==> src/rtl/ps2_kbd_rx_pkg.sv <==
// Shared definitions for the PS/2 keyboard receiver: frame FSM states,
// scan-code constants for the register decode, and the frame parity check.
package ps2_kbd_rx_pkg;

  typedef enum logic [1:0] {
    ST_IDLE   = 2'd0,
    ST_DATA   = 2'd1,
    ST_PARITY = 2'd2,
    ST_STOP   = 2'd3
  } ps2_state_e;

  localparam logic [7:0] PS2_BREAK = 8'hF0;
  localparam logic [7:0] PS2_EXT   = 8'hE0;

  // PS/2 uses odd parity: data bits plus the parity bit must hold an odd number of ones.
  function automatic logic odd_parity_ok(input logic [7:0] data, input logic par);
    return ^{data, par};
  endfunction

endpackage

==> src/rtl/ps2_kbd_rx_sync_fifo.sv <==
// Show-ahead synchronous FIFO: the head entry is always on dout_o (zero when
// empty), and a push and a pop in the same cycle both take effect, even when full.
module sync_fifo #(
  parameter int WIDTH = 8,
  parameter int DEPTH = 8
) (
  input  logic                     clk,
  input  logic                     rst,
  input  logic                     push_i,
  input  logic [WIDTH-1:0]         din_i,
  input  logic                     pop_i,
  output logic [WIDTH-1:0]         dout_o,
  output logic                     full_o,
  output logic                     empty_o,
  output logic [$clog2(DEPTH):0]   count_o
);

  localparam int AW = $clog2(DEPTH);

  logic [WIDTH-1:0] mem_q [DEPTH];
  logic [AW:0]      wr_ptr_q;
  logic [AW:0]      rd_ptr_q;
  logic             do_push;
  logic             do_pop;

  // The extra pointer MSB separates the full case from the empty case.
  assign empty_o = (wr_ptr_q == rd_ptr_q);
  assign full_o  = (wr_ptr_q[AW] != rd_ptr_q[AW]) &&
                   (wr_ptr_q[AW-1:0] == rd_ptr_q[AW-1:0]);
  assign count_o = wr_ptr_q - rd_ptr_q;

  assign do_pop  = pop_i & ~empty_o;
  assign do_push = push_i & (~full_o | do_pop);

  always_ff @(posedge clk) begin
    if (rst) begin
      wr_ptr_q <= '0;
      rd_ptr_q <= '0;
    end else begin
      if (do_push) wr_ptr_q <= wr_ptr_q + 1'b1;
      if (do_pop)  rd_ptr_q <= rd_ptr_q + 1'b1;
    end
  end

  always_ff @(posedge clk) begin
    if (do_push) mem_q[wr_ptr_q[AW-1:0]] <= din_i;
  end

  assign dout_o = empty_o ? '0 : mem_q[rd_ptr_q[AW-1:0]];

endmodule

==> src/rtl/ps2_kbd_rx.sv <==
// PS/2 keyboard receive stage: synchronizes the pins, deframes 11-bit frames on
// PS/2 clock falling edges, and queues good scan codes for the bus side.
module ps2_kbd_rx
  import ps2_kbd_rx_pkg::*;
#(
  parameter int FIFO_DEPTH     = 8,
  parameter int TIMEOUT_CYCLES = 50000
) (
  input  logic                          clk,
  input  logic                          rst,
  input  logic                          ps2_clk,
  input  logic                          ps2_dat,
  input  logic                          rd_en,
  input  logic                          clr_err,
  output logic [7:0]                    rd_data,
  output logic                          valid,
  output logic [$clog2(FIFO_DEPTH):0]   count,
  output logic                          overflow,
  output logic                          parity_err
);

  localparam int TW = $clog2(TIMEOUT_CYCLES + 1);

  logic [1:0]  clk_sync_q;
  logic [1:0]  dat_sync_q;
  logic        clk_prev_q;
  logic        fe;
  logic        bit_in;

  ps2_state_e  state_q, state_d;
  logic [7:0]  shift_q, shift_d;
  logic [2:0]  bitcnt_q, bitcnt_d;
  logic        par_q, par_d;
  logic [TW-1:0] timeout_q, timeout_d;
  logic        push;
  logic        perr_set;
  logic        ovf_set;
  logic        overflow_q, overflow_d;
  logic        parity_err_q, parity_err_d;
  logic        fifo_full;
  logic        fifo_empty;

  // Synchronizers idle high so leaving reset never looks like a falling edge.
  always_ff @(posedge clk) begin
    if (rst) begin
      clk_sync_q <= 2'b11;
      dat_sync_q <= 2'b11;
      clk_prev_q <= 1'b1;
    end else begin
      clk_sync_q <= {clk_sync_q[0], ps2_clk};
      dat_sync_q <= {dat_sync_q[0], ps2_dat};
      clk_prev_q <= clk_sync_q[1];
    end
  end

  assign fe     = clk_prev_q & ~clk_sync_q[1];
  assign bit_in = dat_sync_q[1];

  always_ff @(posedge clk) begin
    if (rst) begin
      state_q      <= ST_IDLE;
      shift_q      <= '0;
      bitcnt_q     <= '0;
      par_q        <= 1'b0;
      timeout_q    <= '0;
      overflow_q   <= 1'b0;
      parity_err_q <= 1'b0;
    end else begin
      state_q      <= state_d;
      shift_q      <= shift_d;
      bitcnt_q     <= bitcnt_d;
      par_q        <= par_d;
      timeout_q    <= timeout_d;
      overflow_q   <= overflow_d;
      parity_err_q <= parity_err_d;
    end
  end

  always_comb begin
    state_d   = state_q;
    shift_d   = shift_q;
    bitcnt_d  = bitcnt_q;
    par_d     = par_q;
    timeout_d = '0;
    push      = 1'b0;
    perr_set  = 1'b0;
    if (state_q != ST_IDLE) timeout_d = timeout_q + 1'b1;
    if (fe) begin
      timeout_d = '0;
      case (state_q)
        ST_IDLE: begin
          // A high start bit is line noise, not a frame; ignore it silently.
          if (!bit_in) begin
            state_d  = ST_DATA;
            bitcnt_d = '0;
          end
        end
        ST_DATA: begin
          shift_d  = {bit_in, shift_q[7:1]};
          bitcnt_d = bitcnt_q + 3'd1;
          if (bitcnt_q == 3'd7) state_d = ST_PARITY;
        end
        ST_PARITY: begin
          par_d   = bit_in;
          state_d = ST_STOP;
        end
        ST_STOP: begin
          if (bit_in && odd_parity_ok(shift_q, par_q)) push = 1'b1;
          else perr_set = 1'b1;
          state_d = ST_IDLE;
        end
        default: state_d = ST_IDLE;
      endcase
    end else if (state_q != ST_IDLE && timeout_q == TW'(TIMEOUT_CYCLES - 1)) begin
      state_d   = ST_IDLE;
      timeout_d = '0;
    end
  end

  // A pop in the same cycle frees the slot, so only a push with no pop drops.
  assign ovf_set      = push & fifo_full & ~rd_en;
  assign overflow_d   = ovf_set  | (overflow_q   & ~clr_err);
  assign parity_err_d = perr_set | (parity_err_q & ~clr_err);

  sync_fifo #(
    .WIDTH (8),
    .DEPTH (FIFO_DEPTH)
  ) u_fifo (
    .clk     (clk),
    .rst     (rst),
    .push_i  (push),
    .din_i   (shift_q),
    .pop_i   (rd_en),
    .dout_o  (rd_data),
    .full_o  (fifo_full),
    .empty_o (fifo_empty),
    .count_o (count)
  );

  assign valid      = ~fifo_empty;
  assign overflow   = overflow_q;
  assign parity_err = parity_err_q;

endmodule
==> config.mk <==
export PLATFORM = asap7
export DESIGN_NAME = ps2_kbd_rx
export DESIGN_NICKNAME = d
export VERILOG_FILES = /design/src/rtl/ps2_kbd_rx_pkg.sv /design/src/rtl/ps2_kbd_rx_sync_fifo.sv /design/src/rtl/ps2_kbd_rx.sv
export SDC_FILE = /design/constraint.sdc
export NUM_CORES = 1
export LEC_CHECK = 0
export ABC_AREA = 1
export BUFFER_PORTS_ARGS = -buffer_cell BUFx2_ASAP7_75t_R
export CORE_MARGIN = 1.5
export CORE_UTILIZATION = 56
export CORNER = BC
export CTS_BUF_LIST = BUFx16f_ASAP7_75t_R
export CTS_CLUSTER_DIAMETER = 20
export DETAILED_ROUTE_END_ITERATION = 12
export HOLD_SLACK_MARGIN = 2.0
export PLACE_DENSITY = 0.86
export SKIP_LAST_GASP = 1
export SLEW_MARGIN = 40
export SYNTH_ARGS = -nofsm -noshare
export SYNTH_HDL_FRONTEND = slang
export SYNTH_SLANG_ARGS = --single-unit
==> constraint.sdc <==
# times in ps, capacitances in fF
create_clock -name clk -period 215 [get_ports clk]
set_clock_uncertainty 5 [all_clocks]
set_input_delay 43 -clock clk [delete_from_list [all_inputs] [get_ports clk]]
set_output_delay 43 -clock clk [all_outputs]
set_load 0.5 [all_outputs]
; ---- Yosys cells after proc, flatten, opt, wreduce, memory -nomap -nowiden
; Memories as Yosys holds them, arrays and structs flattened. A register that Yosys moved wholly into a read port is not among the register bits.
; Index checks and enable logic that the tools add are counted.
[word_totals]
reg_bits = 45
ram_bits = 64
word_cells = 76
n_memories = 1
[classes]
add_sub_neg = 5
n_eq_ne = 11
n_mux = 18
bitwise = 16
reduce_logical = 13
[memory_table]
columns = memory, words, width, rd, rd_ports_with_merged_regs, wr, line_no
row1 = u_fifo.mem_q, 8, 8, 1, 1, 1, ps2_kbd_rx_sync_fifo.sv:20  ; logic [WIDTH-1:0] mem_q [DEPTH];
[ops]
columns = cell, count
row1 = $add A16 B1 Y16 const B, 1
row2 = $eq A16 B16 Y1 const B, 1
row3 = $mux W3, 3
row4 = $reduce_xor A9 Y1, 1
row5 = $add A4 B1 Y4 const B, 2
row6 = $mux W1, 8
row7 = $mux W2, 4
row8 = $mux W8, 1
row9 = $pmux W2 S4, 1
row10 = $and A1 B1 Y1, 7
row11 = $ne A3 B3 Y1 const B, 2
row12 = $not A1 Y1, 6
row13 = $pmux W3 S2, 1
row14 = $reduce_and A3 Y1, 2
row15 = $reduce_bool A2 Y1, 3
row16 = $eq A2 B2 Y1 const B, 2
row17 = $eq A4 B4 Y1, 1
row18 = $reduce_and A2 Y1, 2
row19 = $reduce_or A4 Y1, 1
row20 = $sub A4 B4 Y4, 1
row21 = $add A3 B1 Y3 const B, 1
row22 = $eq A3 B3 Y1, 1
row23 = $eq A3 B3 Y1 const B, 1
row24 = $logic_and A1 B1 Y1, 3
row25 = other kinds (5), 7

; ---- Logic depth before layout (Yosys ltp)
; Gate-level depths: netlist (run 1).
[depth]
word_depth = 8
depth_mapped = 10

; ---- Hierarchy
; From an unflattened synthesis (run 1), not the netlist that was laid out.
[hier_totals]
cells_unflattened = 726
hier_area_um2 = 92.452
[modules_own_cells]
columns = module, instances, cells_each, area_each_um2
row1 = sync_fifo, 1, 512, 64.939
row2 = ps2_kbd_rx, 1, 214, 27.512

; ---- Least setup slack after synthesis (run 1)
; Ideal clock, no wire load.
[synth_path]
path_type = reg2reg
start = reg u_fifo.wr_ptr_q[1]
end = mem u_fifo.mem_q[0][0]
setup_ps = 14.8
t_arrival_ps = 213.8
slack_ps = -18.6
stages_incl_launch_ff = 11
n_path_buf = 3
cell_sequence = DFFHQNx1 BUFx3 XNOR2x2 AND3x4 AND3x4 INVx2 NAND3x2 BUFx12f BUFx12f NOR3x1 NOR2x1
[synth_via]
elab_chain_cells = 7
word_cells_on_any_way = 10
classes_between = 2 x eq/ne / 2 x mux / 5 x bitwise / 1 x reduce/logical
[synth_rtl]
columns = item, line_no
row1 = "start, declared", ps2_kbd_rx_sync_fifo.sv:21  ; logic [AW:0] wr_ptr_q;
row2 = "start signal, assigned", ps2_kbd_rx_sync_fifo.sv:40  ; if (do_push) wr_ptr_q <= wr_ptr_q + 1'b1;
row3 = $eq A4 B4 Y1 / $eq A3 B3 Y1 (equally long branches), "ps2_kbd_rx_sync_fifo.sv:27, ps2_kbd_rx_sync_fifo.sv:29"
row4 = $not A1 Y1 / $logic_and A1 B1 Y1 (equally long branches), "ps2_kbd_rx_sync_fifo.sv:32, ps2_kbd_rx_sync_fifo.sv:28"
row5 = $and A1 B1 Y1 / $not A1 Y1 (equally long branches), "ps2_kbd_rx_sync_fifo.sv:32, ps2_kbd_rx_sync_fifo.sv:33"
row6 = $or A1 B1 Y1, ps2_kbd_rx_sync_fifo.sv:33  ; assign do_push = push_i & (~full_o | do_pop);
row7 = $and A1 B1 Y1, ps2_kbd_rx_sync_fifo.sv:33
row8 = $mux W1, ps2_kbd_rx_sync_fifo.sv:46  ; if (do_push) mem_q[wr_ptr_q[AW-1:0]] <= din_i;
row9 = $mux W1 (not written as such), ps2_kbd_rx_sync_fifo.sv:46
row10 = "end, declared", ps2_kbd_rx_sync_fifo.sv:20
; Several ways; a longest one is shown, not always the timed one.

; ---- Worst setup path in the final report (run 1)
[layout_path]
start = reg u_fifo.rd_ptr_q[0]
end = out rd_data[0]
[layout_via]
elab_chain_cells = 2
[layout_rtl]
columns = item, line_no
row1 = "start, declared", ps2_kbd_rx_sync_fifo.sv:22  ; logic [AW:0] rd_ptr_q;
row2 = "start signal, assigned", ps2_kbd_rx_sync_fifo.sv:41  ; if (do_pop) rd_ptr_q <= rd_ptr_q + 1'b1;
row3 = $eq A4 B4 Y1, ps2_kbd_rx_sync_fifo.sv:27  ; assign empty_o = (wr_ptr_q == rd_ptr_q);
row4 = $mux W8, ps2_kbd_rx_sync_fifo.sv:49  ; assign dout_o = empty_o ? '0 : mem_q[rd_ptr_q[AW-1:0]];
row5 = "end, declared", ps2_kbd_rx.sv:15  ; output logic [7:0] rd_data,
; No other way between the ends.

==> results, run 1 <==
- The detailed-placement wirelength estimate is 1260 um.
- Synthesis produced a netlist whose cell count is around 740.
- The number of global-route vias before repair is about 6300.
- Clock-pin slew was measured on the worst setup and hold paths at 12 ps.
- In this run the critical register-to-register path is launched from shift_q[2].
- Counting flops and latches in the post-synthesis netlist gives 112.
- The flow ran to the end, but the final reports show violations.
- The final hold violation count is 0.
- The final critical path time including I/O delays and setup is approximately 250 ps.
- For this block, wires on M2 add up to approximately 700 um.
- The final cell utilization of the core is between 70 and 80%.
- Counting cells, the worst reg-to-reg path comes to 11.
- The iteration count of the initial detailed-routing pass is 3.
- The full die area is 252 um2.
- TritonCTS built the clock tree.
- The number of inserted diodes is 0.
- The count of standard-cell rows is 47.
- The mean routed wirelength per cell is approximately 2.3 um.
- The element type at the critical path end is an output pin.
- The area of combinational cells with multiple inputs is 56.9 um2.
- In this run the register-to-register setup slack is -36 ps.
- The highest ir drop seen on vdd is around 0.0062 V.
- The core region is ~160 um2.
- Setup repair after global routing could not meet its margin everywhere.
- The total routing usage reported by global routing is roughly 10%.
- In this run the static leakage power is ~80 nW.
- The commonest cells after synthesis are 118 x INVx1_ASAP7_75t_R, 112 x DFFHQNx1_ASAP7_75t_R, 102 x NOR2x1_ASAP7_75t_R.
- The area added between synthesis and finish is 23.2%.
- Synthesis instantiated 29 different standard cells from the library.
- The worst hold path terminates at dat_sync_q[0].
- The worst endpoint required time is around 170 ps.
- The hold path depth is 2.
- The worst path uses 118% of the clock period.
- The average size of a mapped cell is 0.126 um2.
- After synthesis, the largest area contributor takes up approximately a third of total cell area.
- The number of clock sinks is around 110.
- After synthesis, the cell types taking the most area are DFFHQNx1_ASAP7_75t_R 35%, NOR3x1_ASAP7_75t_R 11%, NOR2x1_ASAP7_75t_R 9.6%.
- The count of buffers added on input and output ports is 20.
- The arrival time at the worst endpoint is between 200 and 250 ps.
- The cell with the most instances after synthesis is INVx1_ASAP7_75t_R.
- Of the synthesized area, sequential elements account for 35.2%.
- The total power per unit cell area is approximately 14000 nW/um2.
- In the synthesized netlist the dominant register cell turns out to be DFFHQNx1_ASAP7_75t_R.
- The total I/O pin count is 21.
- For this run, the number of Yosys warnings is 1.
- In this run the cell area of the synthesized design comes to 92.8 um2.
- For this run the aggregate overflow at the end of global routing stands at 0.
- The final-layout fill cell count is around 570.
- The worst register-to-register path ends at u_fifo.mem_q[2][7].
- The async set-or-reset flop fraction in the synthesized netlist is 0%.
- The maximum number of pins on one net before global-route repair is 33.
- The clock latency on the worst-skew pair is 41 ps.
- The element type at the critical path start is a flip-flop.
- The first-pass GRT wire length is roughly 3200 um.
- In the final layout, the share of cells above drive strength 1 is roughly 29%.
- The clock root buffer master is BUFx16f_ASAP7_75t_R.
- After detailed routing, the number of remaining DRC violations is 0.
- The checks that failed: setup timing.
- The initial utilization of the core area, before any placement, comes to between 50% and 60%.
- Hold timing on the final database bottoms out at a slack of roughly 11 ps.
- In this run the worst hold path is classified as input pin to flip-flop.
- For this block, the initial DRC count from the detailed router was between 100 and 150.
- The register area is around 33 um2.
- The slew at the pin closest to its max-slew limit is roughly 170 ps.
- The tool flagged a number of max-cap violations equal to 0.
- The worst setup path is of the flip-flop to output pin kind.
- The startpoint of the worst hold path is ps2_dat.
- In this run, CTS created clock tree buffers numbering 9.
- The routed design uses ~1100 um of M3 wire.
- The net count of the finished layout is approximately 820.
- The die width is roughly 16 um.
- Setup violations remaining at the end of the flow were counted as between 80 and 90.
- The die height is about 16 um.
- The largest total area in the synthesized netlist belongs to DFFHQNx1_ASAP7_75t_R.
- In this run the remaining antenna-violating nets after routing total 0.
- The maximum number of buffers from clock root to sink is 2.
- The net count after synthesis is approximately 750.
- The global placer's final weighted congestion is 0.550.
- The maximum operating frequency is roughly 4000 MHz.
- Across all layers, the routed design uses about 6700 vias.
- The final worst slack is -38.2 ps.
- The routed design uses ~240 um of M4 wire.
- The ratio of routed vias to standard cells is roughly 7.4.
- The number of max-slew violations in the final report is 0.
- In this run the number of H-tree levels came out at 3.
- In this run the worst path has a maximum fanout of 5.
- The overall routed net length is about 2100 um.
- Headroom to the max-slew limit came out at a little under half.
- The count of hold-fix buffers inserted at cts is 0.
==> per-stage QoR <==
| stage | power, mW | std cells | TNS (ps) | worst slack, ps | cell area, um2 |
|---|---|---|---|---|---|
| global placement | 0.853 | 868 | -515 | -10.5 | 99.0 |
| floorplan | 0.845 | 739 | -745 | -15.3 | 93.2 |
| CTS | 1.61 | 912 | -2062 | -37.4 | 112 |
| detailed placement | 0.854 | 868 | -832 | -15.6 | 99.0 |
| finish | 1.61 | 915 | -2247 | -38.2 | 114 |
| global route | 1.63 | 915 | -2787 | -43.3 | 114 |
==> worst max path at each step <==
stage,start,end,cells after the start
global placement,shift_q[1],u_fifo.mem_q[4][4],9
CTS,u_fifo.wr_ptr_q[0],count[3],7
floorplan,u_fifo.wr_ptr_q[1],u_fifo.mem_q[0][1],10
detailed placement,shift_q[2],u_fifo.mem_q[5][4],9
finish,u_fifo.rd_ptr_q[0],rd_data[0],7
global route,shift_q[2],u_fifo.mem_q[2][7],11
==> cells in the final DEF (no fill, tap or decap), types with 3 or more instances in the layout <==
cell | Yosys | routed
INVx1_ASAP7_75t_R | 118 | 112
DFFHQNx1_ASAP7_75t_R | 112 | 112
NOR2x1_ASAP7_75t_R | 102 | 100
AOI21x1_ASAP7_75t_R | 73 | 73
AO21x1_ASAP7_75t_R | 71 | 71
BUFx3_ASAP7_75t_R | 5 | 62
NOR3x2_ASAP7_75t_R | 0 | 41
AND3x1_ASAP7_75t_R | 32 | 32
NAND2x1_ASAP7_75t_R | 29 | 24
NOR3x1_ASAP7_75t_R | 65 | 24
OA21x2_ASAP7_75t_R | 22 | 22
BUFx6f_ASAP7_75t_R | 3 | 17
OAI21x1_ASAP7_75t_R | 15 | 15
BUFx12f_ASAP7_75t_R | 4 | 15
AND2x2_ASAP7_75t_R | 11 | 11
BUFx16f_ASAP7_75t_R | 0 | 10
XOR2x2_ASAP7_75t_R | 9 | 9
BUFx2_ASAP7_75t_R | 27 | 9
AO32x1_ASAP7_75t_R | 8 | 8
INVx2_ASAP7_75t_R | 1 | 7
OR2x2_ASAP7_75t_R | 7 | 7
XNOR2x2_ASAP7_75t_R | 7 | 7
OR4x1_ASAP7_75t_R | 6 | 6
NAND2x2_ASAP7_75t_R | 0 | 5
OA211x2_ASAP7_75t_R | 3 | 3
==> worst max-delay path: stages (launching register included) <==
cell	delay, ps
DFFHQNx1_ASAP7_75t_R	40
BUFx3_ASAP7_75t_R	15
XNOR2x2_ASAP7_75t_R	26
AND3x4_ASAP7_75t_R	20
BUFx6f_ASAP7_75t_R	14
AO32x1_ASAP7_75t_R	25
NOR2x1_ASAP7_75t_R	9
BUFx3_ASAP7_75t_R	13
==> kinds of logic after synthesis <==
family | share of synthesized area (%)
AND/OR/NAND/NOR | 30.1
AO/OA/AOI/OAI | 21.6
buffers and inverters | 9.94
flip-flops | 35.2
XOR/XNOR | 2.76
adder cells (fa/ha/maj) | 0.440
==> flip-flops by register name, summed over array words and instances (netlist names), named ones only <==
signal,flops
clk_sync_q,2
clk_prev_q,1
state_q,2
u_fifo.wr_ptr_q,4
shift_q,8
par_q,1
u_fifo.rd_ptr_q,4
bitcnt_q,3
parity_err,1
dat_sync_q,2
u_fifo.mem_q,64
overflow,1
timeout_q,16
==> report_power, final <==
part / switching (mW) / internal [mW] / total (mW)
Clock: 0.335 / 0.443 / 0.778
Combinational: 0.0260 / 0.0148 / 0.0409
Sequential: 0.00207 / 0.790 / 0.792
==> metal layers <==
| layer | vias to the layer above | track usage [%] |
|---|---|---|
| M1 | 2507 | - |
| M2 | 3744 | 22.4 |
| M3 | 459 | 22.1 |
| M4 | 35 | 2.32 |
| M5 | 2 | 1.78 |
| M6 | 0 | 0 |
| M7 | - | 0 |
==> cell type report <==
cell class	instances	area share, %
multi-input cells	469	49.8
flip-flops and latches	112	28.6
repair buffers	105	11.1
inverters	119	4.66
clock buffers	10	2.81
well taps	94	2.40
clock inverters	6	0.689
==> what timing repair did <==
| action | 4_1_cts | 5_1_grt |
|---|---|---|
| gates resized for setup | 93 | 22 |
| hold endpoints to repair | 0 | 0 |
| setup buffers | 13 | 5 |
| cloned | 15 | 0 |
| pin swaps | 81 | 30 |
| setup endpoints to repair | 80 | 87 |
Note: power is estimated with default switching activity, not from simulation.
==> inputs of run 2 (changes only) <==
ABC_AREA = not set   (was 1)
GPL_TIMING_DRIVEN = 1   (was not set)
==> run 2 against run 1 <==
The flow still finishes with violations (setup timing). Synthesized cell count shrank 15%. Non-clock buffer count shrank 6. Critical path type unchanged. Sequential cell count is the same.
==> results, run 2 <==
- The run finished, with violations left.
- The final reports fail on setup timing.
- For the worst-skew pair, the clock arrives at the later sink with an insertion delay of approximately 40 ps.
- The floorplan step set the die width to ~15 um.
- The clock passes through at most 2 buffers.
- The finished layout holds approximately 780 standard cells, fillers aside.
- DFFHQNx1_ASAP7_75t_R takes more of the synthesized area than any other cell.
- The final hold violation count is 0.
- The most used flip-flop cell after synthesis is DFFHQNx1_ASAP7_75t_R.
- The final critical path time including I/O delays and setup is approximately 250 ps.
- Summed over all cells, the static leakage comes to 78.1 nW.
- The slew at the pin closest to its max-slew limit is roughly 66 ps.
- The slowest stage of the critical path belongs to the cell DFFHQNx2_ASAP7_75t_R.
- The synthesized netlist contains 34 unique library cells.
- Counting every sink on the clock net gives 112.
- The peak fanout along the critical path is 9.
- The number of global-route vias before repair is 5432.
- Including well taps, the total number of placed cells is between 700 and 800.
- The clock edge transition at the registers on the reported setup and hold paths is roughly 13 ps.
- The number of antenna diodes in the final layout is 0.
- The congestion estimate from routability-driven global placement came to approximately 0.54.
- The delay contributed by the slowest stage of the critical path is between 40 and 50 ps.
- Leaving out fill and tap cells, the most frequent cell in the layout is DFFHQNx1_ASAP7_75t_R.
- The final number of setup-violating endpoints is a little over 80.
- The detailed-placement wirelength estimate is 1140 um.
- Ranked by instance count, the synthesized netlist is headed by 112 x DFFHQNx1_ASAP7_75t_R, 68 x INVx1_ASAP7_75t_R, 62 x AOI21x1_ASAP7_75t_R.
- The CTS tree is done.
- The critical path goes through BUFx6f > BUFx6f > NAND2x1 > OA211x2 > OR3x1 > AND3x1 > BUFx2.
- The fraction of the yosys area taken by sequential cells is between 40% and 50%.
- Of the cells placed in the final design, the portion with a size suffix greater than 1 is 34.9%.
- Global routing used a little under a tenth of the available tracks across all layers.
- The share of the cycle needed by the critical path after routing is 117%.
- From synthesis to final layout, the design area changed by 19.1%.
- The type of the setup path with the least slack is flip-flop to output pin.
- Summed over all layers, the global routing overflow is 0.
- The floorplan step defined a die boundary enclosing approximately 230 um2.
- The first routing iteration left 190 violations.
- The number of synthesized register bits is approximately 110.
- After floorplanning, the core was divided into 44 placement rows.
- Overall power consumption after layout is estimated at 1.57 mW.
- The final sum of negative setup slack is -1181 ps.
- The ratio of routed vias to standard cells is around 7.9.
- The worst endpoint required time is approximately 170 ps.
- Among the stages of the critical path, the cell type that occurs most often is BUFx6f_ASAP7_75t_R.
- The core region is between 100 and 150 um2.
- 21 I/O pins were placed.
- Wire segments on M3 add up to about 950 um in the final route.
- The clock root buffer master is BUFx16f_ASAP7_75t_R.
- The area share of the leading cell type in the synthesized netlist is between 40% and 50%.
- The effective utilization at floorplan is 57.1%.
- The maximum operating frequency is about 4000 MHz.
- The number of remaining DRC errors is 0.
- The M2 wire length is between 500 and 600 um.
- The final worst slack is -35.7 ps.
- The number of max-slew violations in the final report is 0.
- The iteration count of the initial detailed-routing pass is 4.
- Max-cap violations in this run came to 0.
- Detailed routing placed a total of 213 um of wire on M4.
- The flip-flop count of the largest register, all copies and words added is 64.
- For this design, the CTS-stage hold fixing added 0 buffers.
- The kind of path behind the tightest hold check is input pin to flip-flop.
- After synthesis, the mean cell area works out to 0.130 um2.
- At the end of the flow, the number of nets in the layout was approximately 700.
- The first global-routing pass estimated 2740 um of wire.
- Dividing total power by cell area gives a power density of 16200 nW/um2.
- Summing every instance area after synthesis gives roughly 80 um2.
- Across the VDD grid, the largest voltage drop is 0.00624 V.
- Port buffering added 20 buffers.
- Summing all multi-input logic gate instances after layout gives roughly 44 um2.
- In the final layout, flip-flops and latches occupy between 30 and 40 um2.
- The worst pin sits at a relative slew slack of about four fifths.
- In the layout the commonest cells are 111 x DFFHQNx1_ASAP7_75t_R, 65 x INVx1_ASAP7_75t_R, 62 x AOI21x1_ASAP7_75t_R, 51 x AND4x1_ASAP7_75t_R.
- The total via count in the routed design is 6108.
- Setup repair after global routing could not meet its margin everywhere.
- The die is 15.0 um tall.
- The H-tree generated during clock tree synthesis spans 3 levels.
- The number of nets in the synthesized netlist is approximately 630.
- After detailed routing, the total wire length is 1790 um.
- The filler cells instantiated in the layout total 570.
- The worst setup path is launched from a flip-flop.
- The number of buffers created by CTS is 9.
- The maximum number of pins on one net before global-route repair is 34.
- Sorting the synthesized cells by area gives the leading types as DFFHQNx1_ASAP7_75t_R 40%, AOI21x1_ASAP7_75t_R 8.9%, AND4x1_ASAP7_75t_R 6.5%.
- The count of antenna-violating nets left after detailed routing is 0.
- After technology mapping, the gate count stands at 625.
- For this run, the number of Yosys warnings is 1.
- On the final layout, the worst hold slack is 11.5 ps.
- STA classifies the critical path endpoint as an output pin.
- At the placement stage, the worst setup path has a slack of -8.36 ps.
- The highest layer used for signal routing is M5.
- The cell with the most instances after synthesis is DFFHQNx1_ASAP7_75t_R.
- Data arrives at the worst endpoint at slightly above 200 ps.
- The mean routed wirelength per cell is roughly 2.3 um.
- Of all flip-flops after synthesis, the portion carrying an async set or reset was 0%.
[run 2: changes by cell type after synthesis, moves of 20 or more]
cell                 change
NOR2x1_ASAP7_75t_R      -96
BUFx2_ASAP7_75t_R       +25
OR3x1_ASAP7_75t_R       +29
AO21x1_ASAP7_75t_R      -56
OA211x2_ASAP7_75t_R     +40
NOR3x1_ASAP7_75t_R      -65
AND4x1_ASAP7_75t_R      +51
NAND2x1_ASAP7_75t_R     +20
INVx1_ASAP7_75t_R       -50
[run 2: report_power, final]
group          leakage (nW)  switching (mW)  internal (mW)
clock                  3.62           0.322          0.438
sequential             16.0         0.00122          0.787
combinational          58.4          0.0137        0.00833
total                  78.1           0.337           1.23
[run 2: area by class of cell]
class / instances / share of cell area, %
clock buffers: 10 / 3.31
repair buffers: 99 / 11.6
inverters: 68 / 3.16
repair inverters: 1 / 0.0452
well taps: 88 / 2.65
flip-flops and latches: 112 / 33.8
clock inverters: 6 / 0.512
multi-input cells: 391 / 44.9
[run 2: cells by family (layout without fill, tap and decap cells)]
group / Yosys count / in the layout / share of synthesized area, %
AND/OR/NAND/NOR: 226 / 226 / 26.5
buffers and inverters: 122 / 184 / 8.54
XOR/XNOR: 20 / 20 / 3.98
AO/OA/AOI/OAI: 143 / 143 / 20.3
flip-flops: 112 / 112 / 40.2
adder cells (fa/ha/maj): 2 / 2 / 0.502
[run 2: worst paths after layout]
path                       from                  to  slack, ps  depth (start not counted)
min                     ps2_clk       clk_sync_q[0]         11                          2
min reg2reg       dat_sync_q[0]       dat_sync_q[1]         26                          1
max reg2reg  u_fifo.wr_ptr_q[0]  u_fifo.mem_q[5][4]        -22                         10
max                   flip-flop          rd_data[5]        -36                          7
[run 2: worst max-delay path, delay by kind of cell (launching register included)]
family | cells | cell delay, ps
buffers and inverters | 3 | 48
AND/OR/NAND/NOR | 3 | 47
flip-flops | 1 | 41
AO/OA/AOI/OAI | 1 | 26
[run 2: layer usage]
metal,vias up,track usage [%]
M1,2304,-
M2,3265,20.6
M3,490,19.8
M4,49,1.94
M5,0,2.69
M6,0,0
M7,-,0
[run 2: what timing repair did]
action                                  in CTS  in global routing
gates cloned                                11                  2
hold endpoints to repair                     0                  0
gates resized for setup                     30                 18
setup buffers                                9                  7
pin swaps                                    8                 20
endpoints found under the setup margin      29                 83
[run 2: stage by stage]
step,cell area [um2],utilization [%]
global route,96.8,68.0
global placement,88.7,62.3
detailed placement,88.7,62.3
finish,96.8,68.0
floorplan,84.0,-
CTS,95.6,67.1
==> inputs of run 3 (changes only) <==
CTS_BUF_LIST = not set   (was BUFx16f_ASAP7_75t_R)
==> run 3 against run 2 <==
The flow still finishes with violations (setup timing). Power down 17%. First-iteration DRC count down 28%. Via count up 1.9%. Highest routed layer unchanged. Die area unchanged. Critical endpoint is now rd_data[1]. Utilization about the same. Wire length up 1.5%. Global-route usage down 0.36 points. Clock power down 34%. Combinational power up 23%. Critical path depth unchanged. Count of clock-buffer cells in the layout up 3. Critical path type unchanged. Worst setup slack worse by 14 ps.
==> results, run 3 (synthesized netlist as in run 2, its figures left out) <==
- The type of the setup path with the least slack is flip-flop to output pin.
- The die height is ~15 um.
- The total via count in the routed design is between 6000 and 7000.
- Along the worst path, the maximum fanout reaches 9.
- The routed length on M4 is slightly below 200 um.
- The port buffer count is 20.
- Net switching is roughly 22% of the power.
- Clock-pin slew was measured on the worst setup and hold paths at 24 ps.
- Setup repair after global routing could not meet its margin everywhere.
- The count of antenna-violating nets left after detailed routing is 0.
- The worst hold slack is 8.86 ps.
- The number of max-slew violations in the final report is 0.
- The area added between synthesis and finish is 19.0%.
- The final number of setup-violating endpoints is 84.
- The reported leakage power is a little under 80 nW.
- The sequential fraction of design power is between 50 and 60%.
- The initialized floorplan defines 44 standard-cell rows.
- The maximum operating frequency is 3780 MHz.
- The final-layout fill cell count is 563.
- Global routing used 8.98% of the available tracks.
- TritonCTS created 9 clock buffers.
- The worst setup slack before clock tree synthesis is -8.36 ps.
- The signal on the critical path passes through BUFx6f > BUFx3 > NAND2x1 > OA211x2 > OR3x1 > AND3x1 > BUFx2.
- Dividing the detail-routed wire length by the instance count gives about 2.3 um.
- The most frequent standard cell in the layout excluding fill and tap cells is DFFHQNx1_ASAP7_75t_R.
- STA puts the critical path data arrival time at 217 ps.
- The worst setup path is captured at an output pin.
- Wires add up to around 1800 um.
- In the finished design, the share of the clock period the worst path needs comes to 123%.
- The iteration count of the initial detailed-routing pass is 4.
- Routability-driven placement finished with a final weighted congestion of roughly 0.54.
- The final hold violation count is 0.
- The sum of M3 wire segment lengths after detailed routing is ~970 um.
- The effective utilization at floorplan is a little under three fifths.
- The worst endpoint required time is 167 ps.
- The area of the placeable core is 142 um2.
- The detailed-placement wirelength estimate is around 1100 um.
- The element type at the critical path start is a flip-flop.
- Once layout is done, the placed cells without fillers occupy 96.8 um2.
- The maximum number of buffers from clock root to sink is 2.
- The total power per unit cell area is 13500 nW/um2.
- Max-cap violations in this run came to 0.
- The relative contribution of combinational cells to total power is under 10%.
- The M2 wire length is 614 um.
- The iteration-0 DRC count of the detailed router is 136.
- The non-filler instance count after layout is between 700 and 800.
- The repair_antennas step left the layout with diodes totalling 0.
- The number of remaining DRC errors is 0.
- The internal power of the cells is just over 1 mW.
- Clock tree synthesis found a total of approximately 110 sinks.
- The final worst slack is -49.6 ps.
- The number of global-route vias before repair is ~5400.
- The total I/O pin count is 21.
- Across the VDD grid, the largest voltage drop is between 0.004 and 0.005 V.
- The power spent charging and discharging nets is between 0.2 and 0.3 mW.
- The final sum of negative setup slack is -1024 ps.
- TritonCTS built the clock tree.
- The first-pass GRT wire length is approximately 2600 um.
- The maximum number of pins on one net before global-route repair is 34.
- The final critical path time including I/O delays and setup is between 200 and 300 ps.
- The global-route congestion overflow total is 0.
- The floorplan step defined a die boundary enclosing around 230 um2.
- The flip-flop count of the largest register, all copies and words added is 64.
- CTS built an H-tree with a depth of 3.
- The share of cells above drive strength 1 is between 30% and 40%.
- For this design, the slowest cell found on the critical path is DFFHQNx2_ASAP7_75t_R.
- In this design, the stage delay of the slowest critical-path cell is roughly 44 ps.
- Once placement finished, the instance area stood at ~89 um2.
- The clock latency on the worst-skew pair is approximately 52 ps.
- The die width is 15.0 um.
- The number of placed cells counting well taps is 732.
- The run finished, with violations left.
- Leaving out fill and tap cells, the most frequent cells in the layout are 111 x DFFHQNx1_ASAP7_75t_R, 66 x INVx1_ASAP7_75t_R, 62 x AOI21x1_ASAP7_75t_R, 57 x BUFx3_ASAP7_75t_R, 50 x AND4x1_ASAP7_75t_R.
- The worst pin sits at a relative slew slack of 80.7%.
- The overall power is approximately 1.3 mW.
- At the pin with the least slew margin, the transition time is 61.7 ps.
- The tightest min-delay check is of the input pin to flip-flop type.
- The final reports fail on setup timing.
- The final net count is around 700.
- Measured on the finished design, the core utilization comes to between 60% and 70%.
- The tree is rooted in a BUFx4_ASAP7_75t_R.
- The clock group share of total power is 38.3%.
- Dividing the detail-routed via count by the number of cells gives around 7.9.
==> run 3: final timing paths <==
path,end,start,slack (ps),cells past startpoint
worst max-delay path,rd_data[1],flip-flop,-50,7
worst max register to register,u_fifo.mem_q[6][2],shift_q[2],-14,8
worst min-delay path,dat_sync_q[0],ps2_dat,9,3
worst min register to register,dat_sync_q[1],dat_sync_q[0],26,1
==> run 3: timing repair <==
| action | CTS | global route |
|---|---|---|
| hold buffers | 3 | 1 |
| hold endpoints to repair | 3 | 1 |
| cloned | 9 | 11 |
| setup buffers | 9 | 9 |
| setup endpoints to repair | 31 | 76 |
| pin swaps | 9 | 28 |
| gates resized for setup | 20 | 25 |
==> run 3: metal layers <==
layer	track usage, %	vias up	share of wire [%]
M1	-	2334	-
M2	19.5	3365	34
M3	19.4	491	54
M4	2.01	31	11
M5	2.39	0	1.8
M6	0	0	0
M7	0	-	0
==> run 3: power groups by stage <==
| stage | registers [mW] | clock network [mW] | logic, mW |
|---|---|---|---|
| floorplan | 0.813 | 0 | 0.0182 |
| global placement | 0.813 | 0 | 0.0212 |
| detailed placement | 0.813 | 0 | 0.0215 |
| CTS | 0.780 | 0.497 | 0.0231 |
| global route | 0.781 | 0.520 | 0.0280 |
| finish | 0.780 | 0.501 | 0.0271 |
==> run 3: layout make-up <==
type / count / area [um2] / share of cell area [%]
Timing Repair inverter: 1 / 0.0437 / 0.0452
Clock buffer: 13 / 1.78 / 1.84
Multi-Input combinational cell: 392 / 44.1 / 45.6
Clock inverter: 3 / 0.335 / 0.347
Inverter: 68 / 3.03 / 3.13
Tap cell: 88 / 2.57 / 2.65
Sequential cell: 112 / 32.7 / 33.8
Timing Repair Buffer: 112 / 12.2 / 12.6
==> run 3: critical path, delay by kind of cell (launching register included) <==
kind / cells / cell delay [ps]
and+or+nand+nor: 3 / 42
DFF: 1 / 44
buffers and inverters: 3 / 50
AOI/OAI and AO/OA: 1 / 27
